**config.mk**
```make
export PLATFORM = ihp-sg13g2
export DESIGN_NAME = core_counters
export DESIGN_NICKNAME = d
export VERILOG_FILES = /design/src/rtl/core_pkg.sv /design/src/rtl/core_counter64.sv /design/src/rtl/core_counters.sv
export SDC_FILE = /design/constraint.sdc
export NUM_CORES = 1
export LEC_CHECK = 0
export ABC_AREA = 1
export ABC_CLOCK_PERIOD_IN_PS = 14560
export BUFFER_PORTS_ARGS = -buffer_cell sg13g2_buf_2
export CAP_MARGIN = 10
export CORE_MARGIN = 20
export CORE_UTILIZATION = 57
export DETAILED_ROUTE_END_ITERATION = 12
export GPL_TIMING_DRIVEN = 0
export PLACE_DENSITY = 0.84
export SETUP_SLACK_MARGIN = 0.05
export SYNTH_ARGS = -nofsm -noshare
export SYNTH_HDL_FRONTEND = slang
export SYNTH_SLANG_ARGS = --single-unit
```
**constraint.sdc**
```tcl
create_clock -name g_clk -period 14.56 [get_ports g_clk]
set_clock_uncertainty 0.2 [all_clocks]
set_input_delay 1.456 -clock g_clk [delete_from_list [all_inputs] [get_ports g_clk]]
set_output_delay 1.456 -clock g_clk [all_outputs]
set_load 0.01 [all_outputs]
```
**src/rtl/core_pkg.sv**
```systemverilog
// Shared definitions for the core counter/timer unit: counter width,
// counter CSR select codes and mcountinhibit bit positions.
package core_pkg;

   localparam int CTR_W = 64;

   typedef enum logic [2:0] {
      CSR_SEL_MCYCLE        = 3'd0,
      CSR_SEL_MINSTRET      = 3'd1,
      CSR_SEL_MTIME         = 3'd2,
      CSR_SEL_MTIMECMP      = 3'd3,
      CSR_SEL_MCOUNTINHIBIT = 3'd4
   } csr_sel_e;

   localparam int MCI_CY = 0;
   localparam int MCI_TM = 1;
   localparam int MCI_IR = 2;

endpackage

```
**src/rtl/core_counter64.sv**
```systemverilog
// Loadable modulo counter; a load takes priority over an increment in the
// same cycle, so the written value is not also bumped.
module core_counter64 #(
   parameter int W = 64
) (
   input  logic         g_clk,
   input  logic         g_reset,
   input  logic         inc,
   input  logic         load,
   input  logic [W-1:0] wdata,
   output logic [W-1:0] value
);

   // NOTE: sequential state uses non-blocking assignments so every register
   // samples pre-edge values, independent of block evaluation order.
   always_ff @(posedge g_clk or posedge g_reset) begin
      if (g_reset) begin
         value <= '0;
      end else if (load) begin
         value <= wdata;
      end else if (inc) begin
         value <= value + W'(1);
      end
   end

endmodule

```
**src/rtl/core_counters.sv**
```systemverilog
// Architectural counter/timer unit: mcycle, mtime, minstret, mtimecmp,
// mcountinhibit and the machine timer interrupt.
module core_counters #(
   parameter int unsigned TIME_DIV = 1,
   parameter int          CTR_W    = core_pkg::CTR_W
) (
   input  logic             g_clk,
   input  logic             g_reset,
   input  logic             instr_ret,
   input  logic             csr_wen,
   input  logic [2:0]       csr_wsel,
   input  logic [CTR_W-1:0] csr_wdata,
   output logic [CTR_W-1:0] ctr_cycle,
   output logic [CTR_W-1:0] ctr_time,
   output logic [CTR_W-1:0] ctr_instret,
   output logic [CTR_W-1:0] ctr_timecmp,
   output logic             inhibit_cy,
   output logic             inhibit_tm,
   output logic             inhibit_ir,
   output logic             int_ti
);

   import core_pkg::*;

   localparam logic [CTR_W-1:0] PRESC_LAST = CTR_W'(TIME_DIV - 1);

   logic [CTR_W-1:0] presc;
   logic [2:0]       inhibit_q;
   logic             time_tick;
   logic             ld_cycle, ld_instret, ld_time, ld_timecmp, ld_inhibit;

   // Decode the write strobe; selects 5..7 fall through and change nothing.
   // NOTE: every always_comb output gets a default first so no path can
   // leave it unassigned and infer a latch.
   always_comb begin
      ld_cycle   = 1'b0;
      ld_instret = 1'b0;
      ld_time    = 1'b0;
      ld_timecmp = 1'b0;
      ld_inhibit = 1'b0;
      if (csr_wen) begin
         case (csr_wsel)
            CSR_SEL_MCYCLE:        ld_cycle   = 1'b1;
            CSR_SEL_MINSTRET:      ld_instret = 1'b1;
            CSR_SEL_MTIME:         ld_time    = 1'b1;
            CSR_SEL_MTIMECMP:      ld_timecmp = 1'b1;
            CSR_SEL_MCOUNTINHIBIT: ld_inhibit = 1'b1;
            default: ;
         endcase
      end
   end

   // mtime advances on the cycle the prescaler wraps; both freeze while inhibited.
   assign time_tick = !inhibit_q[MCI_TM] && (presc == PRESC_LAST);

   always_ff @(posedge g_clk or posedge g_reset) begin
      if (g_reset) begin
         presc <= '0;
      end else if (ld_time) begin
         presc <= '0;
      end else if (!inhibit_q[MCI_TM]) begin
         presc <= time_tick ? '0 : presc + CTR_W'(1);
      end
   end

   // Inhibit bits written this cycle only affect counting from the next cycle.
   always_ff @(posedge g_clk or posedge g_reset) begin
      if (g_reset) begin
         inhibit_q   <= '0;
         ctr_timecmp <= '1;
         int_ti      <= 1'b0;
      end else begin
         if (ld_inhibit) inhibit_q <= csr_wdata[2:0];
         if (ld_timecmp) ctr_timecmp <= csr_wdata;
         int_ti <= (ctr_time >= ctr_timecmp);
      end
   end

   assign inhibit_cy = inhibit_q[MCI_CY];
   assign inhibit_tm = inhibit_q[MCI_TM];
   assign inhibit_ir = inhibit_q[MCI_IR];

   core_counter64 #(.W(CTR_W)) u_mcycle (
      .g_clk   (g_clk),
      .g_reset (g_reset),
      .inc     (!inhibit_q[MCI_CY]),
      .load    (ld_cycle),
      .wdata   (csr_wdata),
      .value   (ctr_cycle)
   );

   core_counter64 #(.W(CTR_W)) u_mtime (
      .g_clk   (g_clk),
      .g_reset (g_reset),
      .inc     (time_tick),
      .load    (ld_time),
      .wdata   (csr_wdata),
      .value   (ctr_time)
   );

   core_counter64 #(.W(CTR_W)) u_minstret (
      .g_clk   (g_clk),
      .g_reset (g_reset),
      .inc     (instr_ret && !inhibit_q[MCI_IR]),
      .load    (ld_instret),
      .wdata   (csr_wdata),
      .value   (ctr_instret)
   );

endmodule

```
==> out/summary.txt, run 1 <==
Pwr Density = 80.6 nW/um^2
Drt first pass iters = 5
Net switching fraction of the power = 27.9%
Routability congestion estimate = 0.568
Worst-Margin Slew = 0.626 ns
Hold_buf cts = 0
RSZ-0062 raised after global routing = no
Max-fanout violation count = 0
Required time of the critical path = 14.56 ns
Die width = 286 um
Fillcell total = 2817
CP Class = reg -> reg
Post-Place Setup Slack = 10.74 ns
CP max FO = 8
Sequential share of the synthesized area = 46.0%
Share of layout cells above drive strength 1 = 16.8%
Largest family of logic cells by synthesized area = simple AND/OR/NAND/NOR gates
Post-CTS Setup Bufs = 0
Drt drc = 0
Comb pwr share = 25.2%
Setup TNS = 0 ns
Die H = 286 um
Largest net degree at the start of global routing = 9
Reg2Reg Launch Point = u_mtime.value[2]
Final hold slack = 0.0927 ns
WL Metal2 = 45.6 mm
Number of synthesized register bits = 324
Leakage = 1430 nW
First-pass GRT wire length = 144 mm
Switching pwr = 0.919 mW
Port bufs = 329
Mux contribution to synthesized area = 0.0526%
Worst Path Buf+Inv = 7
Initial antenna violation count = 0
CTS resizes = 0
Total of max-cap violations = 0
Period utilization = 26.6%
Worst flop-to-flop path endpoint = u_mtime.value[60]
Gr usage total = 15.5%
Root Driver = buf_8
Synth Flop Type = dfrbpq_1
Synth Warn # = 1
Placement Rows = 64
Post-layout worst setup margin = 10.68 ns
Slew margin rel. = 75.0%
Total number of vias = 20241
Vias in the first global route = 18817
Fmax = 258 MHz
Largest stage delay, worst path = 0.24 ns
Vias per cell = 6.82
HP Class = reg -> reg
Levels on crit path = 28
Core area = 59500 sq um
Synth cell types = 36
Final number of max-transition violations = 0
Critical path arrival = 3.88 ns
Flop-to-flop setup slack = 10.68 ns
CTS tree = done
CP Launch Point = u_mtime.value[2]
Metal3 WL post-DR = 44.9 mm
Power, Total = 3.30 mW
DRT iter0 DRCs = 1814
Clock-pin slew on the worst setup and hold paths = 0.03 ns
Synthesized area = 34500 sq um
H-tree levels = 3
Die ar. = 81800 sq um
Antenna-violating nets left = 0
Syn Inst Count = 2438
Most frequent CP cell = nor2_2
Multi-input logic area = 15000 sq um
I/O pins = 331
Most common cell after layout, fill and taps aside = buf_2
Initial core utilization = 58.0%
Synth Area per Inst = 14.1 sq um
Routed WL = 100 mm
Syn_nets = 2509
Type of origin of the critical path = flop
Clk pwr share = 24.3%
Max VDD drop = 0.00169 V
P&R area growth vs syn = 18.6%
Metal4 wire len = 9.53 mm
Post-DP HPWL = 81.7 mm
Nets = 3031
Sequential Power Share = 50.5%
Routed len/inst = 33.8 um
R2R cell count = 28
Simple-gate area share of the yosys netlist = 23.1%
Worst-Skew Late Latency = 0.33 ns
Total area of sequential cells = 15900 sq um
Total clock sinks = 324
Outcome = completed
Commonest non-fill, non-tap cells in the layout = 341 x buf_2, 333 x nand2_1, 324 x dfrbpq_1
ANT cells = 0
Compound-cell area share of the yosys netlist = 16.0%
Crit. End Element = flop
XOR/XNOR share of the synthesized area = 4.25%
Largest delay share family, worst path = simple AND/OR/NAND/NOR gates
Well Taps = 0
Util after Layout = 68.8%
Post-layout minimum cycle time = 3.88 ns
Total global routing overflow = 0
Max Buffers Root-to-Sink = 3
CP endpoint = u_mtime.value[60]
Final setup fails = 0
Final number of hold-violating endpoints = 0
Internal power = 2.38 mW
Slowest cell on the critical path = nand4_1
Total CTS buffers = 50
-- stage by stage --
step | std cells | cell area (sq um)
CTS | 2966 | 40900
floorplan | 2438 | 34500
detailed placement | 2908 | 38500
finish | 2966 | 40900
global route | 2966 | 40900
global placement | 2767 | 37500
-- registers in the layout, summed over array words and instances (netlist names) --
name	count
inhibit_q	3
u_minstret.value	64
int_ti	1
u_mtime.value	64
u_mcycle.value	64
ctr_timecmp	64
presc	64
-- cells by family (layout without fill, tap and decap cells) --
family / count (synthesis) / count (layout)
compound gates: 560 / 560
xor+xnor: 101 / 101
simple gates: 925 / 925
buf+inv: 527 / 1055
flops: 324 / 324
mux: 1 / 1
-- how the worst min path moves through the flow --
stage	from	to	slack [ns]	cells past startpoint
2_1_floorplan	ctr_timecmp[0]	ctr_timecmp[0]	0.07	2
3_3_place_gp	ctr_timecmp[0]	ctr_timecmp[0]	0.08	2
3_5_place_dp	ctr_timecmp[0]	ctr_timecmp[0]	0.08	2
4_1_cts	ctr_timecmp[0]	ctr_timecmp[0]	0.09	2
5_1_grt	ctr_timecmp[0]	ctr_timecmp[0]	0.10	2
6_report	ctr_timecmp[26]	ctr_timecmp[26]	0.09	2
-- power groups by stage --
| stage | combinational (mW) | clock (mW) | sequential (mW) |
|---|---|---|---|
| finish | 0.830 | 0.801 | 1.66 |
| global route | 0.896 | 0.824 | 1.68 |
| CTS | 0.821 | 0.793 | 1.66 |
| detailed placement | 0.813 | 0 | 1.67 |
| global placement | 0.767 | 0 | 1.69 |
| floorplan | 0.432 | 0 | 1.68 |
-- cells in the mapped netlist, types with 23 or more instances --
master | count | area, sq um
nand2_1 | 333 | 2420
dfrbpq_1 | 324 | 15900
inv_1 | 314 | 1710
o21ai_1 | 297 | 2690
a22oi_1 | 185 | 2010
buf_1 | 172 | 1250
nor2_1 | 164 | 1190
nand3_1 | 111 | 1010
nor3_1 | 99 | 898
xnor2_1 | 78 | 1130
a21oi_1 | 57 | 517
nand4_1 | 46 | 501
nand2_2 | 23 | 250
nand2b_1 | 23 | 209
nor4_1 | 23 | 250
xor2_1 | 23 | 334
-- worst min-delay path, stage by stage, from the launching register on --
cell and delay (ns):
dfrbpq_1 0.18, nand2_1 0.04, o21ai_1 0.04
-- cell type report --
cell class / count / share of cell area [%]
repair buffers: 470 / 9.80
multi-input cells: 1587 / 36.6
clock buffers: 57 / 5.84
flip-flops and latches: 324 / 38.8
inverters: 318 / 4.27
plain buffers: 209 / 4.62
clock inverters: 1 / 0.0266
-- layer usage --
metal	vias to the layer above	share of wire (%)	track usage [%]
Metal1	9444	-	-
Metal3	1266	45	24.6
Metal2	9502	45	36.8
Metal4	29	9.5	1.87
Metal5	-	0.37	0.135
No activity file was read; power rests on OpenSTA's default activity.
==> inputs of run 2 (changes only) <==
ABC_CLOCK_PERIOD_IN_PS = 3600   (was 14560)
clock period = 3.6 ns   (was 14.56 ns; I/O delays follow)
==> run 2 against run 1 <==
  * Fmax increased by 13%
  * Cell area grew 1.9%
  * Register-to-register slack got worse by 11 ns
  * Via count is 2.0% higher
  * Count of clock-buffer cells in the layout unchanged
  * Utilization rose by 1.3 points
  * Wire length rose by 1.8%
  * First-iteration DRC count up 7.2%
  * Sequential share of layout area down 0.71 points
  * Cell count is 2.4% higher
  * Clock power increased to 4.1 times the previous value
==> out/summary.txt, run 2 (synthesis results as in run 1) <==
Outcome = completed (unchanged)
Switching pwr = 3.75 mW (was 0.919 mW)
Final design area excluding fillers = 41700 sq um (was 40900 sq um)
HP Class = in -> reg (was reg -> reg)
Slew margin rel. = 73.3% (was 75.0%)
Antenna-violating nets left = 0 (unchanged)
Post-DP HPWL = 82.3 mm (was 81.7 mm)
Total global routing overflow = 0 (unchanged)
Port bufs = 329 (unchanged)
Largest net degree at the start of global routing = 9 (unchanged)
Metal4 wire len = 11.0 mm (was 9.53 mm)
Initial core utilization = 58.0% (unchanged)
Total number of vias = 20640 (was 20241)
Gr usage total = 15.8% (was 15.5%)
Flop-to-flop setup slack = 0.18 ns (was 10.68 ns)
DP Area = 38500 sq um (about the same)
Slowest cell on the critical path = dfrbpq_1 (was nand4_1)
Sequential Power Share = 50.4% (was 50.5%)
Pwr Density = 321 nW/um^2 (was 80.6 nW/um^2)
Post-layout minimum cycle time = 3.42 ns (was 3.88 ns)
Most frequent CP cell = nor3_2 (was nor2_2)
Die H = 286 um (unchanged)
Net switching fraction of the power = 28.0% (was 27.9%)
CP Class = reg -> reg (unchanged)
Drt first pass iters = 8 (was 5)
Crit. End Element = flop (unchanged)
Critical path arrival = 3.42 ns (was 3.88 ns)
Max Buffers Root-to-Sink = 3 (unchanged)
Core area = 59500 sq um (unchanged)
Vias in the first global route = 18978 (was 18817)
Routed len/inst = 33.6 um (was 33.8 um)
Share of layout cells above drive strength 1 = 17.0% (was 16.8%)
Worst flop-to-flop path endpoint = u_minstret.value[61] (was u_mtime.value[60])
R2R cell count = 20 (was 28)
H-tree levels = 3 (unchanged)
WL Metal2 = 46.1 mm (was 45.6 mm)
Final number of max-transition violations = 0 (unchanged)
Type of origin of the critical path = flop (unchanged)
Largest stage delay, worst path = 0.25 ns (was 0.24 ns)
I/O pins = 331 (unchanged)
First-pass GRT wire length = 146 mm (was 144 mm)
Nets = 3103 (was 3031)
Final hold slack = 0.0236 ns (was 0.0927 ns)
Well Taps = 0 (unchanged)
Internal power = 9.62 mW (was 2.38 mW)
DRT iter0 DRCs = 1945 (was 1814)
Total of max-cap violations = 0 (unchanged)
Metal3 WL post-DR = 44.7 mm (was 44.9 mm)
Reg2Reg Launch Point = u_minstret.value[0] (was u_mtime.value[2])
CP Launch Point = u_minstret.value[0] (was u_mtime.value[2])
Worst-Skew Late Latency = 0.33 ns (about the same)
Total clock sinks = 324 (unchanged)
Vias per cell = 6.79 (was 6.82)
Final number of hold-violating endpoints = 0 (unchanged)
Total CTS buffers = 50 (unchanged)
Util after Layout = 70.1% (was 68.8%)
Clk pwr share = 24.3% (about the same)
Die ar. = 81800 sq um (unchanged)
ANT cells = 0 (unchanged)
Period utilization = 95.1% (was 26.6%)
Fmax = 292 MHz (was 258 MHz)
Commonest non-fill, non-tap cells in the layout = 360 x buf_1, 344 x buf_2, 329 x nand2_1 (was 341 x buf_2, 333 x nand2_1, 324 x dfrbpq_1)
CP max FO = 5 (was 8)
Placement Rows = 64 (unchanged)
Required time of the critical path = 3.60 ns (was 14.56 ns)
Initial antenna violation count = 0 (unchanged)
CTS tree = done (unchanged)
CP endpoint = u_minstret.value[61] (was u_mtime.value[60])
Leakage = 1410 nW (was 1430 nW)
Routability congestion estimate = 0.568 (about the same)
Clock-pin slew on the worst setup and hold paths = 0.03 ns (about the same)
Max VDD drop = 0.0187 V (was 0.00169 V)
Final setup fails = 0 (unchanged)
Critical path cell sequence = nand2_2 -> nor3_2 -> nand4_1 -> buf_4 -> nor3_2 -> nand4_1 -> buf_2 -> nor3_2 -> nand4_1 -> buf_4 -> nor3_2 -> nand3_1 -> nor3_2 -> nand2_1 -> nor3_2 -> nand3_1 -> nand3b_1 -> nor2b_1 -> xnor2_1 -> o21ai_1
Setup TNS = 0 ns (unchanged)
Routed WL = 102 mm (was 100 mm)
Worst-Margin Slew = 0.669 ns (was 0.626 ns)
Most common cell after layout, fill and taps aside = buf_1 (was buf_2)
Max-fanout violation count = 0 (unchanged)
Comb pwr share = 25.3% (was 25.2%)
RSZ-0062 raised after global routing = no (unchanged)
Drt drc = 0 (unchanged)
Root Driver = buf_8 (unchanged)
P&R area growth vs syn = 20.9% (was 18.6%)
Die width = 286 um (unchanged)
## run 2: changes by cell type in the layout (fill, tap and decap cells not counted), moves of 2 or more
cell           previous run  this run
buf_1                   313       360
buf_2                   341       344
dfrbpq_1                324       320
dfrbpq_2                  0         4
dlygate4sd3_1             0        20
inv_1                   314       312
inv_2                     2         4
nand2_1                 333       329
nand2_2                  23        27
nor2_1                  164       162
nor2_2                   18        20
nor3_1                   99        97
nor3_2                   19        21
## run 2: through the flow
stage	std cells	total power, mW	setup WS [ns]
after global placement	2767	9.87	-1.25
after floorplan	2438	8.50	0.0761
after detailed placement	2910	10.0	-0.197
after global routing	3038	13.8	0.00975
final	3038	13.4	0.178
after CTS	2991	13.3	0.0667
## run 2: worst min-delay path by stage
stage | startpoint | to | slack (ns) | depth (start not counted)
after floorplan | ctr_timecmp[0] | ctr_timecmp[0] | 0.07 | 2
after detailed placement | ctr_timecmp[55] | ctr_timecmp[55] | 0.08 | 2
after global routing | csr_wdata[35] | ctr_timecmp[35] | -0.003 | 2
after CTS | csr_wdata[17] | ctr_timecmp[17] | 0.0006 | 2
final | csr_wdata[59] | ctr_timecmp[59] | 0.02 | 2
after global placement | ctr_timecmp[0] | ctr_timecmp[0] | 0.08 | 2
## run 2: final cells by class
class                           count  area [sq um]
Clock inverter                      1          10.9
Multi-Input combinational cell   1587         15000
Inverter                          318          1750
Sequential cell                   324         15900
Fill cell                        2720         17800
Buffer                            209          1890
Clock buffer                       57          2390
Timing Repair Buffer              542          4740
## run 2: what timing repair did
item                                    4_1_cts  5_1_grt
hold endpoints to repair                     14        6
gates cloned                                  0        0
setup buffers                                 9       41
pin swaps                                     8       30
resized for setup                             5       11
hold buffers                                 14        6
endpoints found under the setup margin       11       49
## run 2: worst max-delay path: cells and delay by family, from the launching register on
family / cells / cell delay, ns
XOR/XNOR: 1 / 0.13
buffers and inverters: 3 / 0.37
flip-flops: 1 / 0.25
AO/OA/AOI/OAI: 1 / 0.07
AND/OR/NAND/NOR: 15 / 2.26
## run 2: power groups by stage
stage / Combinational, mW / Sequential [mW] / Clock [mW]
global route: 3.66 / 6.80 / 3.34
global placement: 3.10 / 6.77 / 0
CTS: 3.33 / 6.71 / 3.21
floorplan: 1.75 / 6.76 / 0
finish: 3.39 / 6.73 / 3.25
detailed placement: 3.29 / 6.74 / 0
## run 2: routing by layer
| layer | up-vias | part of all wire [%] | track usage (%) |
|---|---|---|---|
| Metal5 | - | 0.30 | 0.0676 |
| Metal4 | 30 | 11 | 2.24 |
| Metal3 | 1401 | 44 | 24.6 |
| Metal2 | 9613 | 45 | 37.7 |
| Metal1 | 9596 | - | - |
==> inputs of run 3 (changes only) <==
ABC_CLOCK_PERIOD_IN_PS = 2830   (was 3600)
CORE_UTILIZATION = 52   (was 57)
PLACE_DENSITY = 0.8   (was 0.84)
clock period = 2.83 ns   (was 3.6 ns; I/O delays follow)
==> run 3 against run 2 <==
  * The run now ends with setup timing unresolved
  * Sequential power grew 28%
  * Clock power grew 28%
  * Via count grew 9.9%
  * Total power grew 30%
  * First-iteration DRC count grew 15%
  * Critical path depth grew 8
  * Setup slack lost 0.95 ns
  * Cell count grew 8.4%
  * Register-to-register slack lost 0.95 ns
==> out/summary.txt, run 3 (synthesis results as in run 1) <==
Outcome = finished with violations (was completed)
Failing checks = setup timing
Slowest cell on the critical path = dfrbpq_1 (unchanged)
Worst-Margin Slew = 0.588 ns (was 0.669 ns)
Fmax = 277 MHz (was 292 MHz)
Period utilization = 127% (was 95.1%)
RSZ-0062 raised after global routing = yes (was no)
Max VDD drop = 0.0121 V (was 0.0187 V)
Max Buffers Root-to-Sink = 3 (unchanged)
Sequential Power Share = 49.3% (was 50.4%)
Largest net degree at the start of global routing = 9 (unchanged)
Nets = 3359 (was 3103)
Root Driver = buf_8 (unchanged)
Die ar. = 88500 sq um (was 81800 sq um)
Clk pwr share = 23.8% (was 24.3%)
HP Class = in -> reg (unchanged)
Antenna-violating nets left = 0 (unchanged)
Setup TNS = -40.95 ns (was 0 ns)
Most frequent CP cell = nor2_2 (was nor3_2)
H-tree levels = 3 (unchanged)
Port bufs = 329 (unchanged)
Final number of hold-violating endpoints = 0 (unchanged)
Vias in the first global route = 22385 (was 18978)
CP Class = reg -> reg (unchanged)
Routed len/inst = 36.0 um (was 33.6 um)
Routability congestion estimate = 0.582 (was 0.568)
DRT iter0 DRCs = 2245 (was 1945)
Most common cell after layout, fill and taps aside = buf_1 (unchanged)
Final number of max-transition violations = 0 (unchanged)
Well Taps = 0 (unchanged)
Core area = 65200 sq um (was 59500 sq um)
Net switching fraction of the power = 29.1% (was 28.0%)
Initial antenna violation count = 0 (unchanged)
Worst-Skew Late Latency = 0.33 ns (about the same)
Share of layout cells above drive strength 1 = 19.6% (was 17.0%)
Fillcell total = 2942 (was 2720)
Final setup fails = 113 (was 0)
Max-fanout violation count = 0 (unchanged)
Comb pwr share = 26.8% (was 25.3%)
Slew margin rel. = 76.5% (was 73.3%)
Internal power = 12.4 mW (was 9.62 mW)
CP max FO = 8 (was 5)
Placement Rows = 67 (was 64)
Post-layout worst setup margin = -0.775 ns (was 0.178 ns)
Pwr Density = 391 nW/um^2 (was 321 nW/um^2)
Total clock sinks = 324 (unchanged)
ANT cells = 0 (unchanged)
Metal3 WL post-DR = 49.1 mm (was 44.7 mm)
I/O pins = 331 (unchanged)
Gr usage total = 17.6% (was 15.8%)
First-pass GRT wire length = 178 mm (was 146 mm)
Leakage = 1640 nW (was 1410 nW)
Die width = 297 um (was 286 um)
R2R cell count = 28 (was 20)
Hold Path Stages = 2 (unchanged)
Drt drc = 0 (unchanged)
Drt first pass iters = 5 (was 8)
Routed WL = 119 mm (was 102 mm)
Total global routing overflow = 0 (unchanged)
Post-layout minimum cycle time = 3.61 ns (was 3.42 ns)
Type of origin of the critical path = flop (unchanged)
Post-DP HPWL = 84.1 mm (was 82.3 mm)
Initial core utilization = 52.9% (was 58.0%)
Vias per cell = 6.89 (was 6.79)
Commonest non-fill, non-tap cells in the layout = 525 x buf_1, 375 x buf_2, 315 x dfrbpq_1 (was 360 x buf_1, 344 x buf_2, 329 x nand2_1)
Required time of the critical path = 2.81 ns (was 3.60 ns)
CTS tree = done (unchanged)
Die H = 297 um (was 286 um)
Clock-pin slew on the worst setup and hold paths = 0.03 ns (about the same)
Metal4 wire len = 17.5 mm (was 11.0 mm)
Total of max-cap violations = 0 (unchanged)
Crit. End Element = flop (unchanged)
WL Metal2 = 51.4 mm (was 46.1 mm)
Util after Layout = 68.4% (was 70.1%)
Switching pwr = 5.08 mW (was 3.75 mW)
Largest stage delay, worst path = 0.26 ns (was 0.25 ns)
Total CTS buffers = 50 (unchanged)
P&R area growth vs syn = 29.4% (was 20.9%)
Total number of vias = 22684 (was 20640)
Critical path arrival = 3.59 ns (was 3.42 ns)
[run 3: area by class of cell]
cell class / instances / area [sq um] / area share, %
buffer: 209 / 1890 / 4.23
multi-input combinational: 1587 / 15300 / 34.3
timing repair buffer: 798 / 7330 / 16.4
clock inverter: 1 / 10.9 / 0.0244
sequential: 324 / 15900 / 35.6
inverter: 318 / 1770 / 3.97
clock buffer: 57 / 2390 / 5.36
[run 3: stage by stage]
step / setup slack [ns] / power, mW / hold slack [ns] / area, sq um / std cells
final: -0.775 / 17.4 / 0.0787 / 44600 / 3294
after global routing: -0.972 / 18.0 / 0.0487 / 44600 / 3294
after CTS: -0.853 / 17.1 / 0.00932 / 45600 / 3489
after detailed placement: -1.06 / 12.8 / 0.0816 / 38500 / 2909
after global placement: -0.730 / 12.5 / 0.0791 / 37500 / 2767
after floorplan: 0.0244 / 10.8 / 0.0679 / 34500 / 2438
[run 3: worst paths after layout]
kind | to | slack [ns] | start
worst max-delay path | u_mtime.value[56] | -0.78 | u_mtime.value[4]
max in group asynchronous | u_mcycle.value[22] | 1.17 | g_reset
worst max register to register | u_mtime.value[56] | -0.78 | u_mtime.value[4]
worst min register to register | ctr_timecmp[3] | 0.10 | ctr_timecmp[3]
min in group asynchronous | u_minstret.value[5] | 0.36 | g_reset
worst min-delay path | ctr_timecmp[2] | 0.08 | csr_wdata[2]
[run 3: repair_timing]
action	4_1_cts	5_1_grt
setup endpoints to repair	129	153
hold buffers	63	0
pin swaps	51	68
endpoints found under the hold margin	126	0
gates resized for setup	57	103
setup buffers	459	81
cloned	0	0
[run 3: routing by layer]
layer | vias up | GRT usage (%) | part of all wire, %
Metal2 | 10556 | 41.0 | 43
Metal5 | - | 0.0886 | 0.52
Metal3 | 1936 | 25.4 | 41
Metal4 | 66 | 6.36 | 15
Metal1 | 10126 | - | -
[run 3: critical path: cells and delay by family, from the launching register on]
family	cells	cell delay [ns]
and+or+nand+nor	16	1.76
buffers and inverters	10	1.06
DFF	1	0.26
xor gates and xnor gates	1	0.07
AOI/OAI and AO/OA	1	0.11
[run 3: power by group through the flow]
stage                     Combinational, mW  Sequential (mW)  Clock, mW
after global routing                   5.04             8.67       4.28
after floorplan                        2.22             8.56          0
after CTS                              4.50             8.52       4.10
final                                  4.68             8.60       4.16
after global placement                 3.98             8.56          0
after detailed placement               4.21             8.56          0
